===== src/rtl/fpu_ss_pkg.sv =====
// Shared types for the coprocessor memory responder: id width, access size
// encoding and the per-request metadata carried until the response returns.
package fpu_ss_pkg;

    localparam int X_ID_WIDTH = 4;

    typedef enum logic [1:0] {
        MEM_SIZE_BYTE    = 2'd0,
        MEM_SIZE_HALF    = 2'd1,
        MEM_SIZE_WORD    = 2'd2,
        MEM_SIZE_ILLEGAL = 2'd3
    } mem_size_e;

    typedef struct packed {
        logic [X_ID_WIDTH-1:0] id;
        logic                  local_err;
    } mem_resp_meta_t;

    function automatic logic is_misaligned(input logic [1:0] addr_lo, input mem_size_e size);
        case (size)
            MEM_SIZE_BYTE: return 1'b0;
            MEM_SIZE_HALF: return addr_lo[0];
            MEM_SIZE_WORD: return addr_lo != 2'b00;
            default:       return 1'b1;
        endcase
    endfunction

endpackage


===== src/rtl/xif_mem_responder_if.sv =====
// Coprocessor memory request/result bundle and the OBI data-bus bundle.
interface xif_mem_if import fpu_ss_pkg::*; ();
    logic                  x_mem_valid_i;
    logic                  x_mem_ready_o;
    logic [X_ID_WIDTH-1:0] x_mem_req_id_i;
    logic [31:0]           x_mem_req_addr_i;
    logic [31:0]           x_mem_req_wdata_i;
    logic                  x_mem_req_we_i;
    logic [1:0]            x_mem_req_size_i;
    logic                  x_mem_result_valid_o;
    logic [X_ID_WIDTH-1:0] x_mem_result_id_o;
    logic [31:0]           x_mem_result_rdata_o;
    logic                  x_mem_result_err_o;

    modport master (
        output x_mem_valid_i, x_mem_req_id_i, x_mem_req_addr_i, x_mem_req_wdata_i,
               x_mem_req_we_i, x_mem_req_size_i,
        input  x_mem_ready_o, x_mem_result_valid_o, x_mem_result_id_o,
               x_mem_result_rdata_o, x_mem_result_err_o
    );

    modport slave (
        input  x_mem_valid_i, x_mem_req_id_i, x_mem_req_addr_i, x_mem_req_wdata_i,
               x_mem_req_we_i, x_mem_req_size_i,
        output x_mem_ready_o, x_mem_result_valid_o, x_mem_result_id_o,
               x_mem_result_rdata_o, x_mem_result_err_o
    );
endinterface

interface obi_if ();
    logic        obi_req_o;
    logic        obi_gnt_i;
    logic [31:0] obi_addr_o;
    logic        obi_we_o;
    logic [3:0]  obi_be_o;
    logic [31:0] obi_wdata_o;
    logic        obi_rvalid_i;
    logic [31:0] obi_rdata_i;
    logic        obi_err_i;

    modport master (
        output obi_req_o, obi_addr_o, obi_we_o, obi_be_o, obi_wdata_o,
        input  obi_gnt_i, obi_rvalid_i, obi_rdata_i, obi_err_i
    );

    modport slave (
        input  obi_req_o, obi_addr_o, obi_we_o, obi_be_o, obi_wdata_o,
        output obi_gnt_i, obi_rvalid_i, obi_rdata_i, obi_err_i
    );
endinterface


===== src/rtl/xif_mem_meta_fifo.sv =====
// In-order metadata FIFO holding {id, local_err} for every accepted request.
module xif_mem_meta_fifo import fpu_ss_pkg::*; #(
    parameter int unsigned DEPTH = 2
) (
    input  logic                         clk_i,
    input  logic                         rst_i,
    input  logic                         push_i,
    input  mem_resp_meta_t               push_data_i,
    input  logic                         pop_i,
    output logic                         full_o,
    output logic                         empty_o,
    output mem_resp_meta_t               head_o,
    output logic [$clog2(DEPTH+1)-1:0]   count_o
);

    localparam int unsigned CNT_W = $clog2(DEPTH + 1);
    localparam int unsigned PTR_W = (DEPTH > 1) ? $clog2(DEPTH) : 1;

    mem_resp_meta_t   mem [DEPTH];
    logic [PTR_W-1:0] wr_ptr;
    logic [PTR_W-1:0] rd_ptr;
    logic [CNT_W-1:0] count;
    logic             do_push;
    logic             do_pop;

    function automatic logic [PTR_W-1:0] next_ptr(input logic [PTR_W-1:0] ptr);
        return (ptr == PTR_W'(DEPTH - 1)) ? '0 : ptr + 1'b1;
    endfunction

    assign full_o  = (count == CNT_W'(DEPTH));
    assign empty_o = (count == '0);
    assign head_o  = mem[rd_ptr];
    assign count_o = count;
    assign do_push = push_i & (~full_o | pop_i);
    assign do_pop  = pop_i & ~empty_o;

    always_ff @(posedge clk_i or posedge rst_i) begin
        if (rst_i) begin
            wr_ptr <= '0;
            rd_ptr <= '0;
            count  <= '0;
        end else begin
            if (do_push) wr_ptr <= next_ptr(wr_ptr);
            if (do_pop)  rd_ptr <= next_ptr(rd_ptr);
            case ({do_push, do_pop})
                2'b10:   count <= count + 1'b1;
                2'b01:   count <= count - 1'b1;
                default: count <= count;
            endcase
        end
    end

    always_ff @(posedge clk_i) begin
        if (do_push) mem[wr_ptr] <= push_data_i;
    end

endmodule


===== src/rtl/xif_mem_responder.sv =====
// Bridges coprocessor memory requests onto an OBI data bus and returns
// in-order results; misaligned requests complete locally with an error.
module xif_mem_responder import fpu_ss_pkg::*; #(
    parameter int unsigned MAX_OUTSTANDING = 2
) (
    input  logic     clk_i,
    input  logic     rst_i,
    xif_mem_if.slave xif,
    obi_if.master    obi
);

    localparam int unsigned CNT_W = $clog2(MAX_OUTSTANDING + 1);

    mem_size_e             size;
    logic                  misaligned;
    logic                  full;
    logic                  empty;
    logic [CNT_W-1:0]      count;
    mem_resp_meta_t        head;
    mem_resp_meta_t        push_meta;
    logic                  push;
    logic                  pop;
    logic                  resp_valid;
    logic [31:0]           resp_rdata;
    logic                  resp_err;
    logic                  skid_valid;
    logic [31:0]           skid_rdata;
    logic                  skid_err;
    logic                  skid_load;
    logic                  res_valid;
    logic [X_ID_WIDTH-1:0] res_id;
    logic [31:0]           res_rdata;
    logic                  res_err;

    assign size       = mem_size_e'(xif.x_mem_req_size_i);
    assign misaligned = is_misaligned(xif.x_mem_req_addr_i[1:0], size);

    assign obi.obi_req_o   = ~rst_i & xif.x_mem_valid_i & ~misaligned & ~full;
    assign xif.x_mem_ready_o = ~rst_i & ~full & (misaligned | obi.obi_gnt_i);
    assign obi.obi_addr_o  = {xif.x_mem_req_addr_i[31:2], 2'b00};
    assign obi.obi_we_o    = xif.x_mem_req_we_i;

    always_comb begin
        obi.obi_be_o    = 4'b0000;
        obi.obi_wdata_o = xif.x_mem_req_wdata_i;
        case (size)
            MEM_SIZE_BYTE: begin
                obi.obi_be_o    = 4'b0001 << xif.x_mem_req_addr_i[1:0];
                obi.obi_wdata_o = {4{xif.x_mem_req_wdata_i[7:0]}};
            end
            MEM_SIZE_HALF: begin
                obi.obi_be_o    = 4'b0011 << xif.x_mem_req_addr_i[1:0];
                obi.obi_wdata_o = {2{xif.x_mem_req_wdata_i[15:0]}};
            end
            MEM_SIZE_WORD: obi.obi_be_o = 4'b1111;
            default:       obi.obi_be_o = 4'b0000;
        endcase
    end

    assign push                = xif.x_mem_valid_i & xif.x_mem_ready_o;
    assign push_meta.id        = xif.x_mem_req_id_i;
    assign push_meta.local_err = misaligned;

    xif_mem_meta_fifo #(.DEPTH(MAX_OUTSTANDING)) u_meta_fifo (
        .clk_i       (clk_i),
        .rst_i       (rst_i),
        .push_i      (push),
        .push_data_i (push_meta),
        .pop_i       (pop),
        .full_o      (full),
        .empty_o     (empty),
        .head_o      (head),
        .count_o     (count)
    );

    // A bus response that lands while a local-error head is retiring (or while
    // an earlier parked response is being consumed) belongs to a younger entry;
    // park it for one cycle instead of dropping it.
    assign resp_valid = skid_valid | obi.obi_rvalid_i;
    assign resp_rdata = skid_valid ? skid_rdata : obi.obi_rdata_i;
    assign resp_err   = skid_valid ? skid_err   : obi.obi_err_i;
    assign pop        = ~empty & (head.local_err | resp_valid);
    assign skid_load  = pop & obi.obi_rvalid_i & (count > CNT_W'(1))
                      & (head.local_err | skid_valid);

    always_ff @(posedge clk_i or posedge rst_i) begin
        if (rst_i) begin
            skid_valid <= 1'b0;
            skid_rdata <= '0;
            skid_err   <= 1'b0;
        end else if (skid_load) begin
            skid_valid <= 1'b1;
            skid_rdata <= obi.obi_rdata_i;
            skid_err   <= obi.obi_err_i;
        end else if (pop & ~head.local_err) begin
            skid_valid <= 1'b0;
        end
    end

    always_ff @(posedge clk_i or posedge rst_i) begin
        if (rst_i) begin
            res_valid <= 1'b0;
            res_id    <= '0;
            res_rdata <= '0;
            res_err   <= 1'b0;
        end else begin
            res_valid <= pop;
            if (pop) begin
                res_id    <= head.id;
                res_rdata <= head.local_err ? '0 : resp_rdata;
                res_err   <= head.local_err | resp_err;
            end
        end
    end

    assign xif.x_mem_result_valid_o = res_valid;
    assign xif.x_mem_result_id_o    = res_id;
    assign xif.x_mem_result_rdata_o = res_rdata;
    assign xif.x_mem_result_err_o   = res_err;

    stray_rvalid_a: assert property (@(posedge clk_i) disable iff (rst_i)
        obi.obi_rvalid_i |-> !empty)
        else $warning("xif_mem_responder: obi response with nothing outstanding ignored");

    skid_overflow_a: assert property (@(posedge clk_i) disable iff (rst_i)
        !(skid_valid && head.local_err && skid_load))
        else $error("xif_mem_responder: parked response overwritten");

endmodule


===== src/flat_wrapper.sv =====
// flat-port wrapper written by rule: the top's interface ports become plain ports
module xif_mem_responder_flat import fpu_ss_pkg::*;
#(
    parameter int unsigned MAX_OUTSTANDING = 2
)
  (clk_i, rst_i, xif_x_mem_valid_i, xif_x_mem_req_id_i, xif_x_mem_req_addr_i, xif_x_mem_req_wdata_i, xif_x_mem_req_we_i, xif_x_mem_req_size_i, xif_x_mem_ready_o, xif_x_mem_result_valid_o, xif_x_mem_result_id_o, xif_x_mem_result_rdata_o, xif_x_mem_result_err_o, obi_obi_req_o, obi_obi_addr_o, obi_obi_we_o, obi_obi_be_o, obi_obi_wdata_o, obi_obi_gnt_i, obi_obi_rvalid_i, obi_obi_rdata_i, obi_obi_err_i);
  xif_mem_if xif_i ();
  obi_if obi_i ();
  input  logic clk_i;
  input  logic rst_i;
  input wire logic [$bits(xif_i.x_mem_valid_i)-1:0] xif_x_mem_valid_i;
  input wire logic [$bits(xif_i.x_mem_req_id_i)-1:0] xif_x_mem_req_id_i;
  input wire logic [$bits(xif_i.x_mem_req_addr_i)-1:0] xif_x_mem_req_addr_i;
  input wire logic [$bits(xif_i.x_mem_req_wdata_i)-1:0] xif_x_mem_req_wdata_i;
  input wire logic [$bits(xif_i.x_mem_req_we_i)-1:0] xif_x_mem_req_we_i;
  input wire logic [$bits(xif_i.x_mem_req_size_i)-1:0] xif_x_mem_req_size_i;
  output wire logic [$bits(xif_i.x_mem_ready_o)-1:0] xif_x_mem_ready_o;
  output wire logic [$bits(xif_i.x_mem_result_valid_o)-1:0] xif_x_mem_result_valid_o;
  output wire logic [$bits(xif_i.x_mem_result_id_o)-1:0] xif_x_mem_result_id_o;
  output wire logic [$bits(xif_i.x_mem_result_rdata_o)-1:0] xif_x_mem_result_rdata_o;
  output wire logic [$bits(xif_i.x_mem_result_err_o)-1:0] xif_x_mem_result_err_o;
  output wire logic [$bits(obi_i.obi_req_o)-1:0] obi_obi_req_o;
  output wire logic [$bits(obi_i.obi_addr_o)-1:0] obi_obi_addr_o;
  output wire logic [$bits(obi_i.obi_we_o)-1:0] obi_obi_we_o;
  output wire logic [$bits(obi_i.obi_be_o)-1:0] obi_obi_be_o;
  output wire logic [$bits(obi_i.obi_wdata_o)-1:0] obi_obi_wdata_o;
  input wire logic [$bits(obi_i.obi_gnt_i)-1:0] obi_obi_gnt_i;
  input wire logic [$bits(obi_i.obi_rvalid_i)-1:0] obi_obi_rvalid_i;
  input wire logic [$bits(obi_i.obi_rdata_i)-1:0] obi_obi_rdata_i;
  input wire logic [$bits(obi_i.obi_err_i)-1:0] obi_obi_err_i;
  assign xif_i.x_mem_valid_i = xif_x_mem_valid_i;
  assign xif_i.x_mem_req_id_i = xif_x_mem_req_id_i;
  assign xif_i.x_mem_req_addr_i = xif_x_mem_req_addr_i;
  assign xif_i.x_mem_req_wdata_i = xif_x_mem_req_wdata_i;
  assign xif_i.x_mem_req_we_i = xif_x_mem_req_we_i;
  assign xif_i.x_mem_req_size_i = xif_x_mem_req_size_i;
  assign xif_x_mem_ready_o = xif_i.x_mem_ready_o;
  assign xif_x_mem_result_valid_o = xif_i.x_mem_result_valid_o;
  assign xif_x_mem_result_id_o = xif_i.x_mem_result_id_o;
  assign xif_x_mem_result_rdata_o = xif_i.x_mem_result_rdata_o;
  assign xif_x_mem_result_err_o = xif_i.x_mem_result_err_o;
  assign obi_obi_req_o = obi_i.obi_req_o;
  assign obi_obi_addr_o = obi_i.obi_addr_o;
  assign obi_obi_we_o = obi_i.obi_we_o;
  assign obi_obi_be_o = obi_i.obi_be_o;
  assign obi_obi_wdata_o = obi_i.obi_wdata_o;
  assign obi_i.obi_gnt_i = obi_obi_gnt_i;
  assign obi_i.obi_rvalid_i = obi_obi_rvalid_i;
  assign obi_i.obi_rdata_i = obi_obi_rdata_i;
  assign obi_i.obi_err_i = obi_obi_err_i;
  xif_mem_responder #(.MAX_OUTSTANDING(MAX_OUTSTANDING)) u_core (.clk_i(clk_i), .rst_i(rst_i), .xif(xif_i), .obi(obi_i));
endmodule

===== config.mk =====
export PLATFORM = ihp-sg13g2
export DESIGN_NAME = xif_mem_responder_flat
export DESIGN_NICKNAME = d
export VERILOG_FILES = /design/src/rtl/fpu_ss_pkg.sv /design/src/rtl/xif_mem_responder_if.sv /design/src/rtl/xif_mem_meta_fifo.sv /design/src/rtl/xif_mem_responder.sv /design/src/flat_wrapper.sv
export SDC_FILE = /design/constraint.sdc
export NUM_CORES = 1
export LEC_CHECK = 0
export BUFFER_PORTS_ARGS = -buffer_cell sg13g2_buf_4
export CELL_PAD_IN_SITES_DETAIL_PLACEMENT = 0
export CELL_PAD_IN_SITES_GLOBAL_PLACEMENT = 2
export CORE_MARGIN = 18
export CORE_UTILIZATION = 31
export CTS_CLUSTER_SIZE = 6
export DETAILED_ROUTE_END_ITERATION = 10
export PLACE_DENSITY_LB_ADDON = 0.1
export SYNTH_ARGS = -nofsm -noshare
export SYNTH_HDL_FRONTEND = slang
export SYNTH_SLANG_ARGS = --single-unit

===== constraint.sdc =====
create_clock -name clk_i -period 1.9 [get_ports clk_i]
set_clock_uncertainty 0.05 [all_clocks]
set_input_delay 0.095 -clock clk_i [delete_from_list [all_inputs] [get_ports clk_i]]
set_output_delay 0.095 -clock clk_i [all_outputs]
set_load 0.05 [all_outputs]

==> results of run 1 <==
[sequential cells by signal, indices dropped and copies added, names as in the netlist]
signal / count
u_core.u_meta_fifo.rd_ptr: 1
u_core.u_meta_fifo.wr_ptr: 1
u_core.xif.x_mem_result_valid_o: 1
u_core.xif.x_mem_result_id_o: 4
u_core.xif.x_mem_result_err_o: 1
u_core.skid_valid: 1
u_core.u_meta_fifo.mem: 10
u_core.skid_rdata: 32
u_core.u_meta_fifo.count_o: 2
u_core.xif.x_mem_result_rdata_o: 32
u_core.skid_err: 1
[cell type report]
cell class / instances / area, µm² / share of cell area
clock buffer: 17 / 749 / 0.0641
inverter: 7 / 38.1 / 0.00326
tie: 12 / 87.1 / 0.00744
clock inverter: 10 / 54.4 / 0.00465
sequential: 86 / 4210 / 0.360
timing repair buffer: 246 / 3240 / 0.277
multi-input combinational: 290 / 3320 / 0.283
[metal layers]
metal / vias to the layer above / share of wire / GRT usage
Metal5: - / 0 / 0
Metal4: 0 / 0.0058 / 0.00119
Metal3: 28 / 0.42 / 0.0995
Metal2: 1670 / 0.57 / 0.168
Metal1: 2016 / - / -
[power by group through the flow]
stage / Clock (mW) / Sequential (mW) / Combinational [mW]
floorplan: 0 / 4.28 / 1.25
CTS: 1.89 / 3.78 / 2.42
global placement: 0 / 3.79 / 2.34
detailed placement: 0 / 3.80 / 2.36
global route: 1.96 / 3.83 / 2.57
finish: 1.85 / 3.76 / 2.37
[logic make-up after synthesis]
| group | share of synthesized area |
|---|---|
| flip-flops | 0.494 |
| AO/OA/AOI/OAI | 0.130 |
| other | 0.00170 |
| buffers and inverters | 0.116 |
| multiplexers | 0.128 |
| XOR/XNOR | 0.00511 |
| AND/OR/NAND/NOR | 0.127 |
[cell usage in the layout (no fill, tap or decap), types with 14 or more instances in the layout]
cell,count
sg13g2_dfrbpq_1,86
sg13g2_buf_4,153
sg13g2_buf_1,51
sg13g2_nor3_1,36
sg13g2_buf_16,16
sg13g2_inv_1,17
sg13g2_a21o_1,34
sg13g2_nand2_1,14
sg13g2_mux2_1,60
sg13g2_nor2b_1,39
sg13g2_o21ai_1,22
sg13g2_a21oi_1,51
sg13g2_dlygate4sd3_1,37
[stage by stage]
step,total power [mW],utilization,hold WS [ps],instances
finish,7.99,0.435,51.6,668
global placement,6.13,0.382,140,604
floorplan,5.53,-,174,475
CTS,8.09,0.435,30.9,668
global route,8.37,0.435,40.5,668
detailed placement,6.16,0.382,140,604
[worst paths after layout]
path | end | slack [ps] | cells after the start
setup / recovery | u_core.xif.x_mem_result_rdata_o[18]$_DFFE_PP0P_ | 370 | 7
hold reg to reg | u_core.xif.x_mem_result_id_o[1]$_DFFE_PP0P_ | 240 | 2
max in group asynchronous | u_core.xif.x_mem_result_err_o$_DFFE_PP0P_ | 1170 | 4
setup reg to reg | u_core.xif.x_mem_result_rdata_o[18]$_DFFE_PP0P_ | 370 | 7
min in group asynchronous | u_core.skid_rdata[25]$_DFFE_PP0P_ | 130 | 2
hold / removal | u_core.u_meta_fifo.mem[1][0]$_DFFE_PP_ | 50 | 4
[what timing repair did]
action | 4_1_cts | 5_1_grt
hold endpoints to repair | 41 | 0
hold buffers | 37 | 0
setup endpoints to repair | 0 | 0
[critical path, stage by stage (launching register included)]
cell and delay [ps]:
sg13g2_dfrbpq_1 190, sg13g2_mux2_1 190, sg13g2_buf_1 190, sg13g2_buf_1 220, sg13g2_buf_1 210, sg13g2_buf_1 180
sg13g2_nor3_1 80, sg13g2_a21o_1 110
==> impl_results.html, run 1 <==
<table>
<tr><th>Metric</th><th>Value</th></tr>
<tr><th colspan="2">Cells and area</th></tr>
<tr><td>Synth-to-Final Area Change</td><td>37.2%</td></tr>
<tr><td>Ant. Diodes</td><td>0</td></tr>
<tr><td>Fillers</td><td>1628</td></tr>
<tr><td>Final Net Count</td><td>769</td></tr>
<tr><td>Proportion of layout cells with a drive suffix above 1</td><td>0.265</td></tr>
<tr><td>Non-Filler Cell Area, Final</td><td>0.0117 mm²</td></tr>
<tr><th colspan="2">Placed design</th></tr>
<tr><td>HPWL after detailed placement</td><td>15.9 mm</td></tr>
<tr><td>Place WS</td><td>324 ps</td></tr>
<tr><td>Final Wtd Congestion</td><td>0.540</td></tr>
<tr><td>Port bufs</td><td>153</td></tr>
<tr><td>Post-Place Cell Area</td><td>0.0103 mm²</td></tr>
<tr><th colspan="2">Synth</th></tr>
<tr><td>Syn. warnings</td><td>1</td></tr>
<tr><td>Mean cell area of the mapped netlist</td><td>18.3 µm²</td></tr>
<tr><td>Top cells by count, synth</td><td>sg13g2_dfrbpq_1, sg13g2_buf_1, sg13g2_mux2_1, sg13g2_a21oi_1, sg13g2_nor2b_1</td></tr>
<tr><td>Portion of the post-synthesis area used by sequential elements</td><td>0.494</td></tr>
<tr><td>Flip-flop and latch count after synthesis</td><td>86</td></tr>
<tr><td>Share of the synthesized area in the top cell type</td><td>0.494</td></tr>
<tr><td>Number of distinct library cell variants in the gate-level netlist after synthesis</td><td>29</td></tr>
<tr><td>Primary flip-flop cell chosen by synthesis mapping</td><td>sg13g2_dfrbpq_1</td></tr>
<tr><td>Post-synth design cell area</td><td>0.00853 mm²</td></tr>
<tr><td>Number of standard cells after synthesis</td><td>465</td></tr>
<tr><td>Ranking of synthesized cells by area</td><td>sg13g2_dfrbpq_1, sg13g2_mux2_1, sg13g2_a21oi_1</td></tr>
<tr><td>Largest area contributor in the synthesized netlist</td><td>sg13g2_dfrbpq_1</td></tr>
<tr><td>Dominant cell by count in the synthesized netlist</td><td>sg13g2_dfrbpq_1</td></tr>
<tr><th colspan="2">STA</th></tr>
<tr><td>Least setup slack across all paths after layout</td><td>369 ps</td></tr>
<tr><td>Finish-stage setup viols</td><td>0</td></tr>
<tr><td>Pins over their fanout limit</td><td>1</td></tr>
<tr><td>Unrepaired setup endpoints after global routing</td><td>no</td></tr>
<tr><td>Portion of the clock cycle consumed by the worst path in the final layout</td><td>0.806</td></tr>
<tr><td>TNS Setup</td><td>0 ps</td></tr>
<tr><td>Highest attainable clock frequency</td><td>653 MHz</td></tr>
<tr><td>Final Max Tran Viols</td><td>0</td></tr>
<tr><td>Post-layout min period</td><td>1530 ps</td></tr>
<tr><td>Worst slew margin</td><td>0.811</td></tr>
<tr><td>Transition time at the pin with the least slew margin</td><td>474 ps</td></tr>
<tr><td>Final hold violation count</td><td>0</td></tr>
<tr><th colspan="2">Route</th></tr>
<tr><td>Initial DRC count</td><td>129</td></tr>
<tr><td>Routed wire per std cell</td><td>29.0 µm</td></tr>
<tr><td>Length of routed wiring on Metal2</td><td>11.1 mm</td></tr>
<tr><td>TritonRoute pass-1 iters</td><td>4</td></tr>
<tr><td>Vias after detailed routing</td><td>3714</td></tr>
<tr><td>Amount of wire on Metal3 after detailed routing</td><td>8.14 mm</td></tr>
<tr><td>Metal4 Wirelength</td><td>112 µm</td></tr>
<tr><td>Vias per Instance</td><td>5.56</td></tr>
<tr><td>Total detailed-routing wirelength</td><td>19.4 mm</td></tr>
<tr><td>Antenna Nets Post-Route</td><td>0</td></tr>
<tr><td>Number of remaining DRC errors</td><td>0</td></tr>
<tr><th colspan="2">Floorplanning</th></tr>
<tr><td>Vertical die dimension</td><td>202 µm</td></tr>
<tr><td>Count of boundary I/O pins</td><td>218</td></tr>
<tr><td>Core Rows</td><td>43</td></tr>
<tr><td>Core Region</td><td>0.0269 mm²</td></tr>
<tr><td>Initial standard-cell utilization of the core</td><td>0.317</td></tr>
<tr><td>DIE AREA</td><td>0.0408 mm²</td></tr>
<tr><td>Tapcell count</td><td>0</td></tr>
<tr><td>Horizontal die dimension</td><td>202 µm</td></tr>
<tr><th colspan="2">Power</th></tr>
<tr><td>Cell Pwr Density</td><td>683 mW/mm²</td></tr>
<tr><td>Net Sw Power</td><td>2.18 mW</td></tr>
<tr><td>Part of the power in registers</td><td>0.471</td></tr>
<tr><td>Switching Share</td><td>0.272</td></tr>
<tr><td>Internal power</td><td>5.81 mW</td></tr>
<tr><td>Portion of total power attributed to combinational logic</td><td>0.297</td></tr>
<tr><td>Static Leakage</td><td>1050 nW</td></tr>
<tr><td>Max IR drop VDD</td><td>0.00703 V</td></tr>
<tr><td>Share of power burned in the clock network</td><td>0.232</td></tr>
<tr><th colspan="2">CTS</th></tr>
<tr><td>TritonCTS clock tree</td><td>built</td></tr>
<tr><td>Sinks on Clock Net</td><td>86</td></tr>
<tr><td>Clock network latency to the later pin of the worst-skew pair</td><td>300 ps</td></tr>
<tr><td>Clock root cell</td><td>sg13g2_buf_8</td></tr>
<tr><td>Resized Gates After CTS</td><td>0</td></tr>
<tr><td>Number of levels in the clock H-tree</td><td>4</td></tr>
<tr><td>Clock Tree Buf Depth</td><td>2</td></tr>
<tr><td>Number of buffers created by CTS</td><td>17</td></tr>
<tr><td>Clock transition at the registers of the reported paths</td><td>30 ps</td></tr>
<tr><td>Number of buffers inserted by post-CTS setup repair</td><td>0</td></tr>
<tr><th colspan="2">Setup path</th></tr>
<tr><td>Max FO, Critical Path</td><td>8</td></tr>
<tr><td>Launch point of the worst path</td><td>u_core.u_meta_fifo.rd_ptr$_DFFE_PP0P_</td></tr>
<tr><td>Worst r2r src</td><td>u_core.u_meta_fifo.rd_ptr$_DFFE_PP0P_</td></tr>
<tr><td>Crit path kind</td><td>reg2reg</td></tr>
<tr><td>Required time at the worst-slack endpoint</td><td>2030 ps</td></tr>
<tr><td>Data arrival time at the worst-slack endpoint</td><td>1670 ps</td></tr>
<tr><td>Category of the worst setup path capture point</td><td>flip-flop</td></tr>
<tr><td>Startpoint type of the worst setup path</td><td>flip-flop</td></tr>
<tr><th colspan="2">Status</th></tr>
<tr><td>Status</td><td>finished with violations</td></tr>
<tr><td>Violations in the final reports</td><td>fanout limit</td></tr>
<tr><th colspan="2">Global route</th></tr>
<tr><td>First-pass GRT wire length</td><td>29.9 mm</td></tr>
<tr><td>Global-route usage over all layers</td><td>0.0652</td></tr>
<tr><td>Number of global-route vias before repair</td><td>4161</td></tr>
<tr><td>Maximum number of pins on one net before global-route repair</td><td>17</td></tr>
<tr><td>Antenna violations before repair</td><td>0</td></tr>
<tr><td>Leftover overflow at the end of global routing</td><td>0</td></tr>
<tr><th colspan="2">Worst hold path</th></tr>
<tr><td>Critical hold path startpoint</td><td>obi_obi_gnt_i</td></tr>
<tr><td>Worst min-delay path category</td><td>in2reg</td></tr>
<tr><th colspan="2">Run</th></tr>
<tr><td>Max-cap viol count</td><td>0</td></tr>
</table>
(Power assumes the default switching activity.)
==> inputs of run 2 (changes only) <==
--- a/config.mk
+++ b/config.mk
@@ -9,7 +9,7 @@
 export CELL_PAD_IN_SITES_DETAIL_PLACEMENT = 0
 export CELL_PAD_IN_SITES_GLOBAL_PLACEMENT = 2
 export CORE_MARGIN = 18
-export CORE_UTILIZATION = 31
+export CORE_UTILIZATION = 28
 export CTS_CLUSTER_SIZE = 6
 export DETAILED_ROUTE_END_ITERATION = 10
 export PLACE_DENSITY_LB_ADDON = 0.1
==> constraint.sdc (replaced) <==
create_clock -name clk_i -period 1.4 [get_ports clk_i]
set_clock_uncertainty 0.05 [all_clocks]
set_input_delay 0.07 -clock clk_i [delete_from_list [all_inputs] [get_ports clk_i]]
set_output_delay 0.07 -clock clk_i [all_outputs]
set_load 0.05 [all_outputs]
==> impl_results.html, run 2 (same netlist as run 1, synthesis figures left out) <==
<table>
<tr><th>Metric</th><th>Value</th></tr>
<tr><th colspan="2">Setup path</th></tr>
<tr><td>Startpoint type of the worst setup path</td><td>flip-flop</td></tr>
<tr><td>Data arrival time at the worst-slack endpoint</td><td>1430 ps</td></tr>
<tr><td>Max FO, Critical Path</td><td>8</td></tr>
<tr><td>Crit path kind</td><td>reg2reg</td></tr>
<tr><td>Required time at the worst-slack endpoint</td><td>1540 ps</td></tr>
<tr><td>Cells traversed along the worst timing path</td><td>mux2_1, o21ai_1, buf_1, buf_2, buf_1, nor3_1, a21o_1</td></tr>
<tr><td>Crit path buf inv count</td><td>3</td></tr>
<tr><td>Most prevalent standard cell on the critical path</td><td>sg13g2_buf_1</td></tr>
<tr><td>Slowest Stage Delay on Critical Path</td><td>210 ps</td></tr>
<tr><td>Category of the worst setup path capture point</td><td>flip-flop</td></tr>
<tr><td>Cell family with the largest share of critical-path delay</td><td>buffers and inverters</td></tr>
<tr><td>Slowest CP cell</td><td>sg13g2_mux2_1</td></tr>
<tr><th colspan="2">Power</th></tr>
<tr><td>Overall power</td><td>11.0 mW</td></tr>
<tr><td>Max IR drop VDD</td><td>0.0104 V</td></tr>
<tr><td>Cell Pwr Density</td><td>921 mW/mm²</td></tr>
<tr><td>Static Leakage</td><td>1210 nW</td></tr>
<tr><th colspan="2">STA</th></tr>
<tr><td>Highest attainable clock frequency</td><td>771 MHz</td></tr>
<tr><td>Final Max Tran Viols</td><td>0</td></tr>
<tr><td>Portion of the clock cycle consumed by the worst path in the final layout</td><td>0.926</td></tr>
<tr><td>Least setup slack across all paths after layout</td><td>104 ps</td></tr>
<tr><td>Post-layout min period</td><td>1300 ps</td></tr>
<tr><td>Final hold violation count</td><td>0</td></tr>
<tr><td>Pins over their fanout limit</td><td>1</td></tr>
<tr><td>Unrepaired setup endpoints after global routing</td><td>no</td></tr>
<tr><td>Final-layout worst hold slack</td><td>22.3 ps</td></tr>
<tr><td>Worst slew margin</td><td>0.907</td></tr>
<tr><td>Transition time at the pin with the least slew margin</td><td>232 ps</td></tr>
<tr><td>Finish-stage setup viols</td><td>0</td></tr>
<tr><th colspan="2">Route</th></tr>
<tr><td>Initial DRC count</td><td>127</td></tr>
<tr><td>Antenna Nets Post-Route</td><td>0</td></tr>
<tr><td>Number of remaining DRC errors</td><td>0</td></tr>
<tr><td>Vias after detailed routing</td><td>3831</td></tr>
<tr><td>Metal4 Wirelength</td><td>223 µm</td></tr>
<tr><td>Vias per Instance</td><td>5.61</td></tr>
<tr><td>TritonRoute pass-1 iters</td><td>4</td></tr>
<tr><td>Routed wire per std cell</td><td>29.9 µm</td></tr>
<tr><td>Amount of wire on Metal3 after detailed routing</td><td>9.18 mm</td></tr>
<tr><td>Length of routed wiring on Metal2</td><td>11.0 mm</td></tr>
<tr><td>Total detailed-routing wirelength</td><td>20.4 mm</td></tr>
<tr><th colspan="2">Status</th></tr>
<tr><td>Status</td><td>finished with violations</td></tr>
<tr><td>Violations in the final reports</td><td>fanout limit</td></tr>
<tr><th colspan="2">CTS</th></tr>
<tr><td>TritonCTS clock tree</td><td>built</td></tr>
<tr><td>Clock root cell</td><td>sg13g2_buf_8</td></tr>
<tr><td>Number of buffers created by CTS</td><td>17</td></tr>
<tr><td>Clock Tree Buf Depth</td><td>2</td></tr>
<tr><td>Sinks on Clock Net</td><td>86</td></tr>
<tr><td>Number of levels in the clock H-tree</td><td>4</td></tr>
<tr><td>Clock network latency to the later pin of the worst-skew pair</td><td>300 ps</td></tr>
<tr><td>Clock transition at the registers of the reported paths</td><td>30 ps</td></tr>
<tr><th colspan="2">Global route</th></tr>
<tr><td>Antenna violations before repair</td><td>0</td></tr>
<tr><td>Global-route usage over all layers</td><td>0.0634</td></tr>
<tr><td>First-pass GRT wire length</td><td>31.3 mm</td></tr>
<tr><td>Number of global-route vias before repair</td><td>4319</td></tr>
<tr><td>Leftover overflow at the end of global routing</td><td>0</td></tr>
<tr><td>Maximum number of pins on one net before global-route repair</td><td>17</td></tr>
<tr><th colspan="2">Cells and area</th></tr>
<tr><td>Most used cells in the layout excluding fill and tap cells</td><td>sg13g2_buf_4, sg13g2_dfrbpq_1, sg13g2_mux2_1</td></tr>
<tr><td>Final Net Count</td><td>784</td></tr>
<tr><td>Fillers</td><td>1827</td></tr>
<tr><td>Leading cell type in the layout, fill and taps excluded</td><td>sg13g2_buf_4</td></tr>
<tr><td>Proportion of layout cells with a drive suffix above 1</td><td>0.278</td></tr>
<tr><td>Utilization of the core after routing</td><td>0.402</td></tr>
<tr><td>Ant. Diodes</td><td>0</td></tr>
<tr><td>Synth-to-Final Area Change</td><td>39.5%</td></tr>
<tr><td>Non-Filler Cell Area, Final</td><td>0.0119 mm²</td></tr>
<tr><th colspan="2">Placed design</th></tr>
<tr><td>Post-Place Cell Area</td><td>0.0104 mm²</td></tr>
<tr><td>Port bufs</td><td>153</td></tr>
<tr><td>Final Wtd Congestion</td><td>0.586</td></tr>
<tr><td>HPWL after detailed placement</td><td>16.6 mm</td></tr>
<tr><td>Place WS</td><td>-13.2 ps</td></tr>
<tr><th colspan="2">Floorplanning</th></tr>
<tr><td>DIE AREA</td><td>0.0443 mm²</td></tr>
<tr><td>Core Region</td><td>0.0296 mm²</td></tr>
<tr><td>Count of boundary I/O pins</td><td>218</td></tr>
<tr><td>Initial standard-cell utilization of the core</td><td>0.288</td></tr>
<tr><td>Horizontal die dimension</td><td>211 µm</td></tr>
<tr><td>Tapcell count</td><td>0</td></tr>
<tr><td>Core Rows</td><td>45</td></tr>
<tr><td>Vertical die dimension</td><td>211 µm</td></tr>
<tr><th colspan="2">Worst hold path</th></tr>
<tr><td>Worst min-delay path category</td><td>in2async</td></tr>
<tr><th colspan="2">Run</th></tr>
<tr><td>Max-cap viol count</td><td>0</td></tr>
</table>
-- run 2: changes by cell type in the layout (fill, tap and decap cells not counted), sizes merged --
cell / before / now
buf: 226 / 241
-- run 2: worst register-to-register path: stages (launching register included) --
cell and delay [ps]:
sg13g2_dfrbpq_1 200, sg13g2_mux2_1 210, sg13g2_o21ai_1 150, sg13g2_buf_1 100
sg13g2_buf_2 120, sg13g2_buf_1 170, sg13g2_nor3_1 80, sg13g2_a21o_1 110
-- run 2: layout make-up --
cell class | count | area [µm²] | area share
Inverter | 7 | 39.9 | 0.00335
Clock buffer | 17 | 749 | 0.0630
Sequential cell | 86 | 4210 | 0.354
Timing Repair Buffer | 261 | 3440 | 0.289
Tie cell | 12 | 87.1 | 0.00732
Multi-Input combinational cell | 290 | 3320 | 0.279
Clock inverter | 10 | 54.4 | 0.00457
-- run 2: worst paths after layout --
| path | slack [ps] | cells after the start | endpoint | startpoint |
|---|---|---|---|---|
| min in group clk_i | 30 | 4 | u_core.u_meta_fifo.mem[1][0]$_DFFE_PP_ | obi_obi_gnt_i |
| max | 100 | 7 | u_core.xif.x_mem_result_rdata_o[2]$_DFFE_PP0P_ | u_core.u_meta_fifo.rd_ptr$_DFFE_PP0P_ |
| max in group asynchronous | 860 | 4 | u_core.skid_rdata[16]$_DFFE_PP0P_ | rst_i |
| min | 20 | 2 | u_core.skid_rdata[26]$_DFFE_PP0P_ | rst_i |
| min reg2reg | 240 | 2 | u_core.xif.x_mem_result_id_o[1]$_DFFE_PP0P_ | u_core.xif.x_mem_result_id_o[1]$_DFFE_PP0P_ |
| max reg2reg | 100 | 7 | u_core.xif.x_mem_result_rdata_o[2]$_DFFE_PP0P_ | u_core.u_meta_fifo.rd_ptr$_DFFE_PP0P_ |
-- run 2: power by group --
group	total, mW	switching [mW]	internal [mW]
Clock	2.53	0.797	1.73
Sequential	5.12	0.373	4.75
Combinational	3.31	1.83	1.47
-- run 2: what timing repair did --
action / 4_1_cts / 5_1_grt
hold buffers: 37 / 0
hold endpoints to repair: 41 / 0
setup buffers: 0 / 2
resized for setup: 1 / 4
endpoints found under the setup margin: 1 / 12
pin swaps: 0 / 1
-- run 2: layer usage --
metal	vias up	share of wire	track usage
Metal5	-	0	0
Metal2	1753	0.54	0.155
Metal4	0	0.011	0.00130
Metal1	2041	-	-
Metal3	37	0.45	0.103
-- run 2: per-stage QoR --
step | instances | setup TNS [ps]
finish | 683 | 0
global route | 683 | 0
CTS | 681 | 0
detailed placement | 617 | -13.2
global placement | 615 | 0
floorplan | 475 | 0
==> inputs of run 3 (changes only) <==
--- a/config.mk
+++ b/config.mk
@@ -13,6 +13,7 @@
 export CTS_CLUSTER_SIZE = 6
 export DETAILED_ROUTE_END_ITERATION = 10
 export PLACE_DENSITY_LB_ADDON = 0.1
+export RECOVER_POWER = 50
 export SYNTH_ARGS = -nofsm -noshare
 export SYNTH_HDL_FRONTEND = slang
 export SYNTH_SLANG_ARGS = --single-unit
==> impl_results.html, run 3 (same netlist as run 1, synthesis figures left out) <==
<table>
<tr><th>Metric</th><th>Value</th></tr>
<tr><th colspan="2">Setup path</th></tr>
<tr><td>Most prevalent standard cell on the critical path</td><td>sg13g2_buf_1</td></tr>
<tr><td>Slowest CP cell</td><td>sg13g2_mux2_1</td></tr>
<tr><td>Crit path kind</td><td>reg2reg</td></tr>
<tr><td>Startpoint type of the worst setup path</td><td>flip-flop</td></tr>
<tr><td>Data arrival time at the worst-slack endpoint</td><td>1430 ps</td></tr>
<tr><td>Cells traversed along the worst timing path</td><td>mux2_1, o21ai_1, buf_1, buf_2, buf_1, nor3_1, a21o_1</td></tr>
<tr><td>Worst R2R Path Depth</td><td>7</td></tr>
<tr><td>Required time at the worst-slack endpoint</td><td>1540 ps</td></tr>
<tr><td>Slowest Stage Delay on Critical Path</td><td>210 ps</td></tr>
<tr><td>Max FO, Critical Path</td><td>8</td></tr>
<tr><td>Category of the worst setup path capture point</td><td>flip-flop</td></tr>
<tr><th colspan="2">STA</th></tr>
<tr><td>Highest attainable clock frequency</td><td>771 MHz</td></tr>
<tr><td>Portion of the clock cycle consumed by the worst path in the final layout</td><td>0.927</td></tr>
<tr><td>Pins over their fanout limit</td><td>1</td></tr>
<tr><td>Post-layout min period</td><td>1300 ps</td></tr>
<tr><td>Final hold violation count</td><td>0</td></tr>
<tr><td>Worst slew margin</td><td>0.902</td></tr>
<tr><td>Final Max Tran Viols</td><td>0</td></tr>
<tr><td>Final-layout worst hold slack</td><td>34.8 ps</td></tr>
<tr><td>Least setup slack across all paths after layout</td><td>102 ps</td></tr>
<tr><td>Transition time at the pin with the least slew margin</td><td>245 ps</td></tr>
<tr><td>Unrepaired setup endpoints after global routing</td><td>no</td></tr>
<tr><td>Finish-stage setup viols</td><td>0</td></tr>
<tr><td>TNS Setup</td><td>0 ps</td></tr>
<tr><th colspan="2">Route</th></tr>
<tr><td>Metal4 Wirelength</td><td>309 µm</td></tr>
<tr><td>Number of remaining DRC errors</td><td>0</td></tr>
<tr><td>Total detailed-routing wirelength</td><td>20.5 mm</td></tr>
<tr><td>Antenna Nets Post-Route</td><td>0</td></tr>
<tr><td>Vias per Instance</td><td>5.61</td></tr>
<tr><td>Length of routed wiring on Metal2</td><td>11.0 mm</td></tr>
<tr><td>Amount of wire on Metal3 after detailed routing</td><td>9.20 mm</td></tr>
<tr><td>Routed wire per std cell</td><td>30.0 µm</td></tr>
<tr><td>TritonRoute pass-1 iters</td><td>4</td></tr>
<tr><td>Vias after detailed routing</td><td>3829</td></tr>
<tr><td>Initial DRC count</td><td>136</td></tr>
<tr><th colspan="2">CTS</th></tr>
<tr><td>Clock root cell</td><td>sg13g2_buf_8</td></tr>
<tr><td>TritonCTS clock tree</td><td>built</td></tr>
<tr><td>Sinks on Clock Net</td><td>86</td></tr>
<tr><td>Number of levels in the clock H-tree</td><td>4</td></tr>
<tr><td>Number of buffers created by CTS</td><td>17</td></tr>
<tr><td>Clock Tree Buf Depth</td><td>2</td></tr>
<tr><td>Clock transition at the registers of the reported paths</td><td>30 ps</td></tr>
<tr><td>Clock network latency to the later pin of the worst-skew pair</td><td>300 ps</td></tr>
<tr><th colspan="2">Power</th></tr>
<tr><td>Share of power burned in the clock network</td><td>0.234</td></tr>
<tr><td>Part of the power in registers</td><td>0.473</td></tr>
<tr><td>Portion of total power attributed to combinational logic</td><td>0.294</td></tr>
<tr><td>Overall power</td><td>10.8 mW</td></tr>
<tr><td>Max IR drop VDD</td><td>0.0104 V</td></tr>
<tr><td>Switching Share</td><td>0.277</td></tr>
<tr><td>Static Leakage</td><td>1210 nW</td></tr>
<tr><td>Cell Pwr Density</td><td>923 mW/mm²</td></tr>
<tr><td>Net Sw Power</td><td>2.99 mW</td></tr>
<tr><td>Internal power</td><td>7.82 mW</td></tr>
<tr><th colspan="2">Placed design</th></tr>
<tr><td>Final Wtd Congestion</td><td>0.586</td></tr>
<tr><td>Place WS</td><td>-13.2 ps</td></tr>
<tr><td>Placed cell count</td><td>617</td></tr>
<tr><td>Port bufs</td><td>153</td></tr>
<tr><td>HPWL after detailed placement</td><td>16.6 mm</td></tr>
<tr><td>Post-Place Cell Area</td><td>0.0104 mm²</td></tr>
<tr><th colspan="2">Cells and area</th></tr>
<tr><td>Ant. Diodes</td><td>0</td></tr>
<tr><td>Leading cell type in the layout, fill and taps excluded</td><td>sg13g2_buf_4</td></tr>
<tr><td>Final Net Count</td><td>784</td></tr>
<tr><td>Final instance count without filler cells</td><td>683</td></tr>
<tr><td>Utilization of the core after routing</td><td>0.395</td></tr>
<tr><td>Proportion of layout cells with a drive suffix above 1</td><td>0.236</td></tr>
<tr><td>Non-Filler Cell Area, Final</td><td>0.0117 mm²</td></tr>
<tr><td>Synth-to-Final Area Change</td><td>37.2%</td></tr>
<tr><td>Most used cells in the layout excluding fill and tap cells</td><td>sg13g2_buf_4, sg13g2_dfrbpq_1, sg13g2_buf_1</td></tr>
<tr><th colspan="2">Floorplanning</th></tr>
<tr><td>Horizontal die dimension</td><td>211 µm</td></tr>
<tr><td>Tapcell count</td><td>0</td></tr>
<tr><td>Count of boundary I/O pins</td><td>218</td></tr>
<tr><td>Initial standard-cell utilization of the core</td><td>0.288</td></tr>
<tr><td>Vertical die dimension</td><td>211 µm</td></tr>
<tr><td>Core Region</td><td>0.0296 mm²</td></tr>
<tr><td>DIE AREA</td><td>0.0443 mm²</td></tr>
<tr><td>Core Rows</td><td>45</td></tr>
<tr><th colspan="2">Global route</th></tr>
<tr><td>Number of global-route vias before repair</td><td>4319</td></tr>
<tr><td>Leftover overflow at the end of global routing</td><td>0</td></tr>
<tr><td>Antenna violations before repair</td><td>0</td></tr>
<tr><td>Global-route usage over all layers</td><td>0.0634</td></tr>
<tr><td>Maximum number of pins on one net before global-route repair</td><td>17</td></tr>
<tr><td>First-pass GRT wire length</td><td>31.3 mm</td></tr>
<tr><th colspan="2">Status</th></tr>
<tr><td>Status</td><td>finished with violations</td></tr>
<tr><td>Violations in the final reports</td><td>fanout limit</td></tr>
<tr><th colspan="2">Run</th></tr>
<tr><td>Max-cap viol count</td><td>0</td></tr>
<tr><th colspan="2">Worst hold path</th></tr>
<tr><td>Worst min-delay path category</td><td>in2reg</td></tr>
<tr><td>Number of cells on the worst hold path</td><td>4</td></tr>
</table>
run 3: changes by cell type in the layout (fill, tap and decap cells not counted):
cell          change
sg13g2_inv_1      +1
sg13g2_inv_2      -1
sg13g2_buf_1     +28
sg13g2_buf_4     -26
sg13g2_buf_2      -2
run 3: layout make-up:
class | count | area, µm²
Multi-Input combinational cell | 290 | 3320
Timing Repair Buffer | 261 | 3250
Sequential cell | 86 | 4210
Tie cell | 12 | 87.1
Clock inverter | 10 | 54.4
Clock buffer | 17 | 749
Fill cell | 1849 | 17900
Inverter | 7 | 38.1
run 3: power groups by stage:
stage	Sequential [mW]	Combinational, mW	Clock, mW
detailed placement	5.17	3.26	0
finish	5.11	3.17	2.53
global placement	5.17	3.23	0
floorplan	5.81	1.69	0
CTS	5.15	3.34	2.58
global route	5.21	3.45	2.69
run 3: path summary, 6_finish.rpt:
path | from | endpoint | slack [ps]
max | u_core.u_meta_fifo.rd_ptr$_DFFE_PP0P_ | u_core.xif.x_mem_result_rdata_o[2]$_DFFE_PP0P_ | 100
min | obi_obi_gnt_i | u_core.u_meta_fifo.mem[1][0]$_DFFE_PP_ | 30
max reg2reg | u_core.u_meta_fifo.rd_ptr$_DFFE_PP0P_ | u_core.xif.x_mem_result_rdata_o[2]$_DFFE_PP0P_ | 100
min reg2reg | u_core.xif.x_mem_result_id_o[1]$_DFFE_PP0P_ | u_core.xif.x_mem_result_id_o[1]$_DFFE_PP0P_ | 230
max in group asynchronous | rst_i | u_core.xif.x_mem_result_rdata_o[0]$_DFFE_PP0P_ | 660
min in group asynchronous | rst_i | u_core.skid_rdata[26]$_DFFE_PP0P_ | 160
run 3: metal layers:
| metal | vias up | share of wire | global-route usage |
|---|---|---|---|
| Metal2 | 1761 | 0.54 | 0.155 |
| Metal4 | 0 | 0.015 | 0.00130 |
| Metal1 | 2038 | - | - |
| Metal5 | - | 0 | 0 |
| Metal3 | 30 | 0.45 | 0.103 |
run 3: worst max-delay path, delay by kind of cell (launching register included):
family	cells	cell delay, ps
AOI/OAI and AO/OA	2	260
buffers and inverters	3	390
DFF	1	200
muxes	1	210
and+or+nand+nor	1	80
run 3: what timing repair did:
action,CTS,global route
setup buffers,0,2
endpoints found under the setup margin,1,12
hold buffers,37,0
endpoints found under the hold margin,41,0
pin swaps,0,1
gates resized for setup,1,4
